**src/rtl/hub75_pkg.sv**
```systemverilog
// rtl/hub75_pkg.sv - shared panel geometry, width helpers and copy FSM encoding
package hub75_pkg;

    localparam int DEF_N_BANKS  = 2;
    localparam int DEF_N_ROWS   = 32;
    localparam int DEF_N_COLS   = 64;
    localparam int DEF_N_CHANS  = 3;
    localparam int DEF_N_PLANES = 8;

    localparam int DEF_LOG_N_BANKS = $clog2(DEF_N_BANKS);
    localparam int DEF_LOG_N_ROWS  = $clog2(DEF_N_ROWS);
    localparam int DEF_LOG_N_COLS  = $clog2(DEF_N_COLS);

    // Pixel width: every colour channel carries all of its bit planes.
    function automatic int pw_width(input int n_chans, input int n_planes);
        return n_chans * n_planes;
    endfunction

    // Frame memory address: {back_sel, bank, row, col}.
    function automatic int fa_width(input int log_banks, input int log_rows, input int log_cols);
        return 1 + log_banks + log_rows + log_cols;
    endfunction

    localparam int DEF_PW = pw_width(DEF_N_CHANS, DEF_N_PLANES);
    localparam int DEF_FA = fa_width(DEF_LOG_N_BANKS, DEF_LOG_N_ROWS, DEF_LOG_N_COLS);

    typedef enum logic [1:0] {
        FBW_IDLE  = 2'd0,
        FBW_COPY  = 2'd1,
        FBW_DRAIN = 2'd2
    } fbw_state_t;

endpackage

```
**src/rtl/hub75_fbw_sink_if.sv**
```systemverilog
// rtl/hub75_fbw_sink_if.sv - frame-buffer write interface between pattern generator and sink
interface hub75_fbw_sink_if
    import hub75_pkg::*;
#(
    parameter int LOG_N_BANKS = DEF_LOG_N_BANKS,
    parameter int LOG_N_ROWS  = DEF_LOG_N_ROWS,
    parameter int LOG_N_COLS  = DEF_LOG_N_COLS,
    parameter int PW          = DEF_PW
);

    logic [LOG_N_BANKS-1:0] fbw_bank_addr;
    logic [LOG_N_ROWS-1:0]  fbw_row_addr;
    logic                   fbw_row_store;
    logic                   fbw_row_rdy;
    logic                   fbw_row_swap;
    logic [PW-1:0]          fbw_data;
    logic [LOG_N_COLS-1:0]  fbw_col_addr;
    logic                   fbw_wren;
    logic                   frame_swap;
    logic                   frame_rdy;

    modport master (
        output fbw_bank_addr, fbw_row_addr, fbw_row_store, fbw_row_swap,
        output fbw_data, fbw_col_addr, fbw_wren, frame_swap,
        input  fbw_row_rdy, frame_rdy
    );

    modport slave (
        input  fbw_bank_addr, fbw_row_addr, fbw_row_store, fbw_row_swap,
        input  fbw_data, fbw_col_addr, fbw_wren, frame_swap,
        output fbw_row_rdy, frame_rdy
    );

endinterface

```
**src/rtl/hub75_fbw_linebuf.sv**
```systemverilog
// rtl/hub75_fbw_linebuf.sv - two-half line buffer, synchronous registered read
module hub75_fbw_linebuf
    import hub75_pkg::*;
#(
    parameter int N_COLS = DEF_N_COLS,
    parameter int PW     = DEF_PW,
    localparam int LOG_N_COLS = $clog2(N_COLS)
)(
    input  logic                  clk,
    input  logic                  wr_en,
    input  logic                  wr_sel,
    input  logic [LOG_N_COLS-1:0] wr_addr,
    input  logic [PW-1:0]         wr_data,
    input  logic                  rd_en,
    input  logic                  rd_sel,
    input  logic [LOG_N_COLS-1:0] rd_addr,
    output logic [PW-1:0]         rd_data
);

    // No reset on storage or read register so the array maps onto block RAM.
    logic [PW-1:0] mem [2*N_COLS];

    // Write port: the half select is the MSB of the RAM address.
    always_ff @(posedge clk) begin
        if (wr_en) begin
            mem[{wr_sel, wr_addr}] <= wr_data;
        end
    end

    // Read port: holding rd_en low keeps the last word on rd_data.
    always_ff @(posedge clk) begin
        if (rd_en) begin
            rd_data <= mem[{rd_sel, rd_addr}];
        end
    end

endmodule

```
**src/rtl/hub75_fbw_sink.sv**
```systemverilog
// rtl/hub75_fbw_sink.sv - line-buffered row copier and frame swapper; HUB75_FBW_OVERRUN_EN adds overrun status
module hub75_fbw_sink
    import hub75_pkg::*;
#(
    parameter int N_BANKS  = DEF_N_BANKS,
    parameter int N_ROWS   = DEF_N_ROWS,
    parameter int N_COLS   = DEF_N_COLS,
    parameter int N_CHANS  = DEF_N_CHANS,
    parameter int N_PLANES = DEF_N_PLANES,
    localparam int LOG_N_BANKS = $clog2(N_BANKS),
    localparam int LOG_N_ROWS  = $clog2(N_ROWS),
    localparam int LOG_N_COLS  = $clog2(N_COLS),
    localparam int PW          = pw_width(N_CHANS, N_PLANES),
    localparam int FA          = fa_width(LOG_N_BANKS, LOG_N_ROWS, LOG_N_COLS)
)(
    input  logic              clk,
    input  logic              rst_n,
    hub75_fbw_sink_if.slave   fbw,
    input  logic              disp_frame_end,
    output logic              fb_front_sel,
    output logic [FA-1:0]     fbm_addr,
    output logic [PW-1:0]     fbm_data,
    output logic              fbm_we,
    input  logic              fbm_stall
`ifdef HUB75_FBW_OVERRUN_EN
    ,
    output logic              ovr_flag,
    output logic [7:0]        ovr_cnt
`endif
);

    fbw_state_t state_q, state_d;

    logic                   wr_sel_q;
    logic                   rd_sel_q;
    logic [LOG_N_BANKS-1:0] bank_q;
    logic [LOG_N_ROWS-1:0]  row_q;
    logic [LOG_N_COLS-1:0]  col_q;
    logic [LOG_N_COLS-1:0]  col_b_q;
    logic                   valid_b_q;
    logic                   front_q;
    logic                   swap_pend_q;
    logic                   frame_rdy_q;
    logic                   fe_held_q;
    logic [PW-1:0]          lb_rd_data;

    logic adv;
    logic rd_en;
    logic store_ok;
    logic last_col;
    logic drain_done;
    logic do_swap;

    // A stalled write freezes the whole read pipeline, so nothing needs a skid buffer.
    assign adv        = ~(fbm_we & fbm_stall);
    assign store_ok   = (state_q == FBW_IDLE) & fbw.fbw_row_store;
    assign last_col   = (col_q == LOG_N_COLS'(N_COLS - 1));
    assign rd_en      = (state_q == FBW_COPY) & adv;
    assign drain_done = fbm_we & ~fbm_stall & ~valid_b_q;
    assign do_swap    = swap_pend_q & (disp_frame_end | fe_held_q) & (state_q == FBW_IDLE);

    assign fbw.fbw_row_rdy = (state_q == FBW_IDLE);
    assign fbw.frame_rdy   = frame_rdy_q;
    assign fb_front_sel    = front_q;

    hub75_fbw_linebuf #(
        .N_COLS (N_COLS),
        .PW     (PW)
    ) u_linebuf (
        .clk     (clk),
        .wr_en   (fbw.fbw_wren),
        .wr_sel  (wr_sel_q),
        .wr_addr (fbw.fbw_col_addr),
        .wr_data (fbw.fbw_data),
        .rd_en   (rd_en),
        .rd_sel  (rd_sel_q),
        .rd_addr (col_q),
        .rd_data (lb_rd_data)
    );

    // Copy FSM state register.
    always_ff @(posedge clk or negedge rst_n) begin
        if (!rst_n) begin
            state_q <= FBW_IDLE;
        end else begin
            state_q <= state_d;
        end
    end

    // Copy FSM next state: stores are only taken in IDLE.
    always_comb begin
        state_d = state_q;
        case (state_q)
            FBW_IDLE:  if (fbw.fbw_row_store) state_d = FBW_COPY;
            FBW_COPY:  if (adv && last_col)   state_d = FBW_DRAIN;
            FBW_DRAIN: if (drain_done)        state_d = FBW_IDLE;
            default:                          state_d = FBW_IDLE;
        endcase
    end

    // Writer-side half select toggles on every row swap, busy or not.
    always_ff @(posedge clk or negedge rst_n) begin
        if (!rst_n) begin
            wr_sel_q <= 1'b0;
        end else if (fbw.fbw_row_swap) begin
            wr_sel_q <= ~wr_sel_q;
        end
    end

    // Latch row target and read half at store time; step the read column.
    always_ff @(posedge clk or negedge rst_n) begin
        if (!rst_n) begin
            rd_sel_q <= 1'b0;
            bank_q   <= '0;
            row_q    <= '0;
            col_q    <= '0;
        end else if (store_ok) begin
            rd_sel_q <= ~wr_sel_q;
            bank_q   <= fbw.fbw_bank_addr;
            row_q    <= fbw.fbw_row_addr;
            col_q    <= '0;
        end else if (rd_en) begin
            col_q    <= col_q + 1'b1;
        end
    end

    // Track which column the line-buffer read register currently holds.
    always_ff @(posedge clk or negedge rst_n) begin
        if (!rst_n) begin
            valid_b_q <= 1'b0;
            col_b_q   <= '0;
        end else if (adv) begin
            valid_b_q <= (state_q == FBW_COPY);
            col_b_q   <= col_q;
        end
    end

    // Frame memory write register; held unchanged while the memory stalls.
    always_ff @(posedge clk or negedge rst_n) begin
        if (!rst_n) begin
            fbm_we   <= 1'b0;
            fbm_addr <= '0;
            fbm_data <= '0;
        end else if (adv) begin
            fbm_we <= valid_b_q;
            if (valid_b_q) begin
                fbm_addr <= {~front_q, bank_q, row_q, col_b_q};
                fbm_data <= lb_rd_data;
            end
        end
    end

    // Front/back swap: request is registered, then taken on a frame end in IDLE.
    always_ff @(posedge clk or negedge rst_n) begin
        if (!rst_n) begin
            front_q     <= 1'b0;
            swap_pend_q <= 1'b0;
            frame_rdy_q <= 1'b1;
        end else if (do_swap) begin
            front_q     <= ~front_q;
            swap_pend_q <= 1'b0;
            frame_rdy_q <= 1'b1;
        end else if (fbw.frame_swap && !swap_pend_q) begin
            swap_pend_q <= 1'b1;
            frame_rdy_q <= 1'b0;
        end
    end

    // Remember a frame end that lands mid-copy so the swap happens once IDLE is reached.
    always_ff @(posedge clk or negedge rst_n) begin
        if (!rst_n) begin
            fe_held_q <= 1'b0;
        end else if (state_q == FBW_IDLE) begin
            fe_held_q <= 1'b0;
        end else if (disp_frame_end && swap_pend_q) begin
            fe_held_q <= 1'b1;
        end
    end

`ifdef HUB75_FBW_OVERRUN_EN
    logic ovr_event;

    assign ovr_event = (fbw.fbw_row_store & (state_q != FBW_IDLE)) |
                       (fbw.frame_swap & swap_pend_q);

    // Sticky overrun flag and saturating overrun counter.
    always_ff @(posedge clk or negedge rst_n) begin
        if (!rst_n) begin
            ovr_flag <= 1'b0;
            ovr_cnt  <= 8'd0;
        end else if (ovr_event) begin
            ovr_flag <= 1'b1;
            if (ovr_cnt != 8'hFF) begin
                ovr_cnt <= ovr_cnt + 8'd1;
            end
        end
    end
`endif

endmodule

```
**src/flat_wrapper.sv**
```systemverilog
// flat-port wrapper written by rule: the top's interface ports become plain ports
module hub75_fbw_sink_flat import hub75_pkg::*;
#(
    parameter int N_BANKS  = DEF_N_BANKS,
    parameter int N_ROWS   = DEF_N_ROWS,
    parameter int N_COLS   = DEF_N_COLS,
    parameter int N_CHANS  = DEF_N_CHANS,
    parameter int N_PLANES = DEF_N_PLANES,
    localparam int LOG_N_BANKS = $clog2(N_BANKS),
    localparam int LOG_N_ROWS  = $clog2(N_ROWS),
    localparam int LOG_N_COLS  = $clog2(N_COLS),
    localparam int PW          = pw_width(N_CHANS, N_PLANES),
    localparam int FA          = fa_width(LOG_N_BANKS, LOG_N_ROWS, LOG_N_COLS)
)
  (clk, rst_n, disp_frame_end, fb_front_sel, fbm_addr, fbm_data, fbm_we, fbm_stall, fbw_fbw_bank_addr, fbw_fbw_row_addr, fbw_fbw_row_store, fbw_fbw_row_swap, fbw_fbw_data, fbw_fbw_col_addr, fbw_fbw_wren, fbw_frame_swap, fbw_fbw_row_rdy, fbw_frame_rdy);
  hub75_fbw_sink_if fbw_i ();
  input  logic clk;
  input  logic rst_n;
  input  logic disp_frame_end;
  output logic fb_front_sel;
  output logic [FA-1:0] fbm_addr;
  output logic [PW-1:0] fbm_data;
  output logic fbm_we;
  input  logic fbm_stall;
  input wire logic [$bits(fbw_i.fbw_bank_addr)-1:0] fbw_fbw_bank_addr;
  input wire logic [$bits(fbw_i.fbw_row_addr)-1:0] fbw_fbw_row_addr;
  input wire logic [$bits(fbw_i.fbw_row_store)-1:0] fbw_fbw_row_store;
  input wire logic [$bits(fbw_i.fbw_row_swap)-1:0] fbw_fbw_row_swap;
  input wire logic [$bits(fbw_i.fbw_data)-1:0] fbw_fbw_data;
  input wire logic [$bits(fbw_i.fbw_col_addr)-1:0] fbw_fbw_col_addr;
  input wire logic [$bits(fbw_i.fbw_wren)-1:0] fbw_fbw_wren;
  input wire logic [$bits(fbw_i.frame_swap)-1:0] fbw_frame_swap;
  output wire logic [$bits(fbw_i.fbw_row_rdy)-1:0] fbw_fbw_row_rdy;
  output wire logic [$bits(fbw_i.frame_rdy)-1:0] fbw_frame_rdy;
  assign fbw_i.fbw_bank_addr = fbw_fbw_bank_addr;
  assign fbw_i.fbw_row_addr = fbw_fbw_row_addr;
  assign fbw_i.fbw_row_store = fbw_fbw_row_store;
  assign fbw_i.fbw_row_swap = fbw_fbw_row_swap;
  assign fbw_i.fbw_data = fbw_fbw_data;
  assign fbw_i.fbw_col_addr = fbw_fbw_col_addr;
  assign fbw_i.fbw_wren = fbw_fbw_wren;
  assign fbw_i.frame_swap = fbw_frame_swap;
  assign fbw_fbw_row_rdy = fbw_i.fbw_row_rdy;
  assign fbw_frame_rdy = fbw_i.frame_rdy;
  hub75_fbw_sink #(.N_BANKS(N_BANKS), .N_ROWS(N_ROWS), .N_COLS(N_COLS), .N_CHANS(N_CHANS), .N_PLANES(N_PLANES)) u_core (.clk(clk), .rst_n(rst_n), .fbw(fbw_i), .disp_frame_end(disp_frame_end), .fb_front_sel(fb_front_sel), .fbm_addr(fbm_addr), .fbm_data(fbm_data), .fbm_we(fbm_we), .fbm_stall(fbm_stall));
endmodule
```
**config.mk**
```make
export PLATFORM = ihp-sg13g2
export DESIGN_NAME = hub75_fbw_sink_flat
export DESIGN_NICKNAME = d
export VERILOG_FILES = /design/src/rtl/hub75_pkg.sv /design/src/rtl/hub75_fbw_sink_if.sv /design/src/rtl/hub75_fbw_linebuf.sv /design/src/rtl/hub75_fbw_sink.sv /design/src/flat_wrapper.sv
export SDC_FILE = /design/constraint.sdc
export NUM_CORES = 2
export LEC_CHECK = 0
export BUFFER_PORTS_ARGS = -buffer_cell sg13g2_buf_2
export CAP_MARGIN = 5
export CORE_MARGIN = 20
export CORE_UTILIZATION = 58
export CTS_CLUSTER_SIZE = 7
export DETAILED_ROUTE_END_ITERATION = 6
export PLACE_DENSITY_LB_ADDON = 0.25
export SYNTH_ARGS = -nofsm -noshare
export SYNTH_HDL_FRONTEND = slang
export SYNTH_SLANG_ARGS = --single-unit
```
**constraint.sdc**
```tcl
create_clock -name clk -period 4.23 [get_ports clk]
set_input_delay 0.423 -clock clk [delete_from_list [all_inputs] [get_ports clk]]
set_output_delay 0.423 -clock clk [all_outputs]
set_load 0.1 [all_outputs]
```
==> impl_metrics.csv <==
group,metric,value,unit
sta,whs,0.2151,ns
floorplan,die-height,726.9,um
place,dp_hpwl,481700,um
clock_network,clock_path_buffers,4,
layout,nNetsFinal,14370,
routing,routedWlPerCell,44.28,um
yosys,synth_top_area_cell,"dfrbpq_1",
yosys,yosysTopAreaCellShare,0.5659,
layout,syn2layout_area_growth,17.17,%
sta,rsz0062_at_grt,"false",
yosys,synth.distinct_cells,39,
global_routing,antenna_found_initial,24,
sta,drv_fanout,5,
yosys,yosysMostFrequentCell,"mux2_1",
pwr,p_per_area,327.7,mW/mm^2
yosys,ys_seq_area_frac,0.5659,
sta,tns,0,ns
routing,routed-wl-metal4,34160,um
critical_path,cp_cell_sequence,"buf_1, buf_2, buf_2, buf_1, buf_1, mux4_1, o21ai_1, a21oi_1, nor4_1, nor4_2",
floorplan,die-area,0.5283,sq mm
place,gp_congestion,0.5142,
run,maxCapViolCount,0,
critical_path,cpMostUsedCell,"buf_1",
critical_path,cp.arrival,3.83,ns
routing,first_iter_violations,6693,
pwr,ir_drop,0.01144,V
floorplan,core_area,0.4696,sq mm
floorplan,start_util,0.5827,
yosys,syn-cell-area,0.2736,sq mm
clock_network,cts_inserted_buffers,597,
layout,fillers,19170,
sta,relSlewSlack,0.5079,
layout,final_cells,14400,
clock_network,cts.sinks,3161,
clock_network,clk_latency,0.50,ns
floorplan,num_rows,181,
global_routing,grt_pass1_wl,895200,um
place,portBuffers,84,
sta,finalMaxSlewViolations,0,
yosys,synthTopCellsByArea,"dfrbpq_1, mux2_1, mux4_1, buf_8, buf_4",
sta,worst_pin_slew,1.234,ns
critical_path,start_kind,"flip-flop",
floorplan,chipWidth,726.9,um
global_routing,overflow,0,
critical_path,crit_slowest_cell,"nor4_1",
critical_path,crit_fanout,8,
floorplan,io_pins,85,
routing,wl_metal2,316700,um
yosys,syn_inst,10180,
routing,dr.pass1.iters,5,
place,dp_cells,13710,
critical_path,slowest_delay,0.77,ns
routing,via_per_inst,6.631,
yosys,synth_warnings,1,
global_routing,grt_usage,0.1501,
sta,max_freq,286.6,MHz
global_routing,grt_pass1_vias,98710,
sta,finalSetupViolCount,0,
sta,hold_violations,0,
status,violations,"fanout limit",
clock_network,cts_tree,"built",
worst_hold_path,min_path_type,"in2reg",
yosys,synthTopCellsByCount,"mux2_1, dfrbpq_1, mux4_1, o21ai_1, nand2b_1",
yosys,synth_ff_type,"dfrbpq_1",
routing,drc,0,
routing,topRoutingLayerUsed,"Metal5",
layout,register_area,0.1549,sq mm
routing,ant_nets,0,
global_routing,grt_max_degree,17,
layout,multi_input_area,0.1008,sq mm
routing,route.metal3.wl,285000,um
clock_network,cts-root-buf,"buf_16",
sta,post-route-period-util,0.8249,
pwr,power.total,0.1051,W
layout,drive_gt1_frac,0.06293,
pwr,power_leakage,11820,nW
routing,wl,637700,um
critical_path,end_kind,"flip-flop",
clock_network,cts.reportedPaths.clkPinSlew,0.02,ns
yosys,synth_seq_cells,3161,
critical_path,critical_path_required,4.57,ns
critical_path,critPathKind,"reg2reg",
floorplan,num_tap_cells,0,
routing,num_vias,95500,
sta,fin_worst_skew,0.01677,ns
yosys,postSynthAreaPerCell,26.88,sq um
clock_network,h-tree-depth,7,
sta,finalCriticalPeriod,3.489,ns
status,status,"finished, violations left",
clock_network,cts_resized,0,
==> kinds of logic (layout without fill, tap and decap cells) <==
logic type / Yosys count / count (layout) / synth area share
and+or+nand+nor: 1196 / 1196 / 0.03791
xor gates and xnor gates: 8 / 8 / 0.0004244
muxes: 3849 / 3849 / 0.3010
other: 1 / 3115 / 0.00002652
buffers and inverters: 1200 / 2306 / 0.06562
AOI/OAI and AO/OA: 766 / 766 / 0.02909
DFF: 3161 / 3161 / 0.5659
==> registers in the layout (all words and copies together) (netlist names), 2 cells and up <==
signal,flops
u_core.col_b_q,6
u_core.fbm_data,24
u_core.state_q,2
u_core.row_q,5
u_core.u_linebuf.rd_data,24
u_core.col_q,6
u_core.fbm_addr,13
u_core.u_linebuf.mem,3072
==> report_power, final <==
part | switching, W | internal [W]
clock network | 0.0102 | 0.0226
registers | 0.00200 | 0.0473
logic | 0.0118 | 0.0113
total | 0.0240 | 0.0811
==> stage by stage <==
step | utilization | setup WS (ns) | instance area [sq um]
final | 0.6827 | 0.7408 | 320600
after global placement | 0.6186 | 0.7035 | 290500
after floorplan | - | 2.576 | 296100
after CTS | 0.6825 | 0.6788 | 320500
after global routing | 0.6825 | 0.4981 | 320500
after detailed placement | 0.6186 | 0.6699 | 290500
==> cell type report <==
type,instances,area share
Sequential cell,3161,0.4830
Multi-Input combinational cell,5819,0.3145
Clock buffer,658,0.09302
Tie cell,3096,0.07008
Timing Repair Buffer,1630,0.03882
Inverter,18,0.0003395
Antenna cell,19,0.0003226
==> placed cells by master, fill, tap and decap left out, types with 211 or more instances in the layout <==
master,instances
buf_1,1388
buf_16,657
buf_2,218
dfrbpq_1,3161
mux2_1,3221
mux4_1,628
nand2_1,211
nand2b_1,393
nor2_1,219
o21ai_1,420
tiehi,3096
==> metal layers <==
| layer | track usage | up-vias |
|---|---|---|
| Metal1 | - | 45590 |
| Metal4 | 0.009973 | 120 |
| Metal3 | 0.2451 | 3233 |
| Metal5 | 0.0008895 | - |
| Metal2 | 0.3544 | 46550 |
==> what timing repair did <==
action / 4_1_cts / 5_1_grt
hold endpoints to repair: 12 / 0
setup buffers: 0 / 0
hold buffers: 11 / 0
==> worst max-delay path: cells and delay by family (launching register included) <==
family / cells / cell delay, ns
simple gates: 2 / 0.95
mux: 1 / 0.25
flops: 1 / 0.40
compound gates: 2 / 0.34
buf+inv: 5 / 1.35
==> path summary, 6_finish.rpt <==
kind / startpoint / to / slack (ns) / depth (start not counted)
min in group asynchronous: rst_n / u_core.fe_held_q / 0.24 / 1
max reg2reg: u_core.col_q[1] / u_core.u_linebuf.rd_data[9] / 0.74 / 10
max in group asynchronous: rst_n / u_core.fbm_data[5] / 2.85 / 5
max: u_core.col_q[1] / u_core.u_linebuf.rd_data[9] / 0.74 / 10
min reg2reg: u_core.fe_held_q / u_core.fe_held_q / 0.28 / 2
min: fbw_fbw_data[3] / u_core.u_linebuf.mem[1][3] / 0.22 / 2
(Power assumes the default switching activity.)
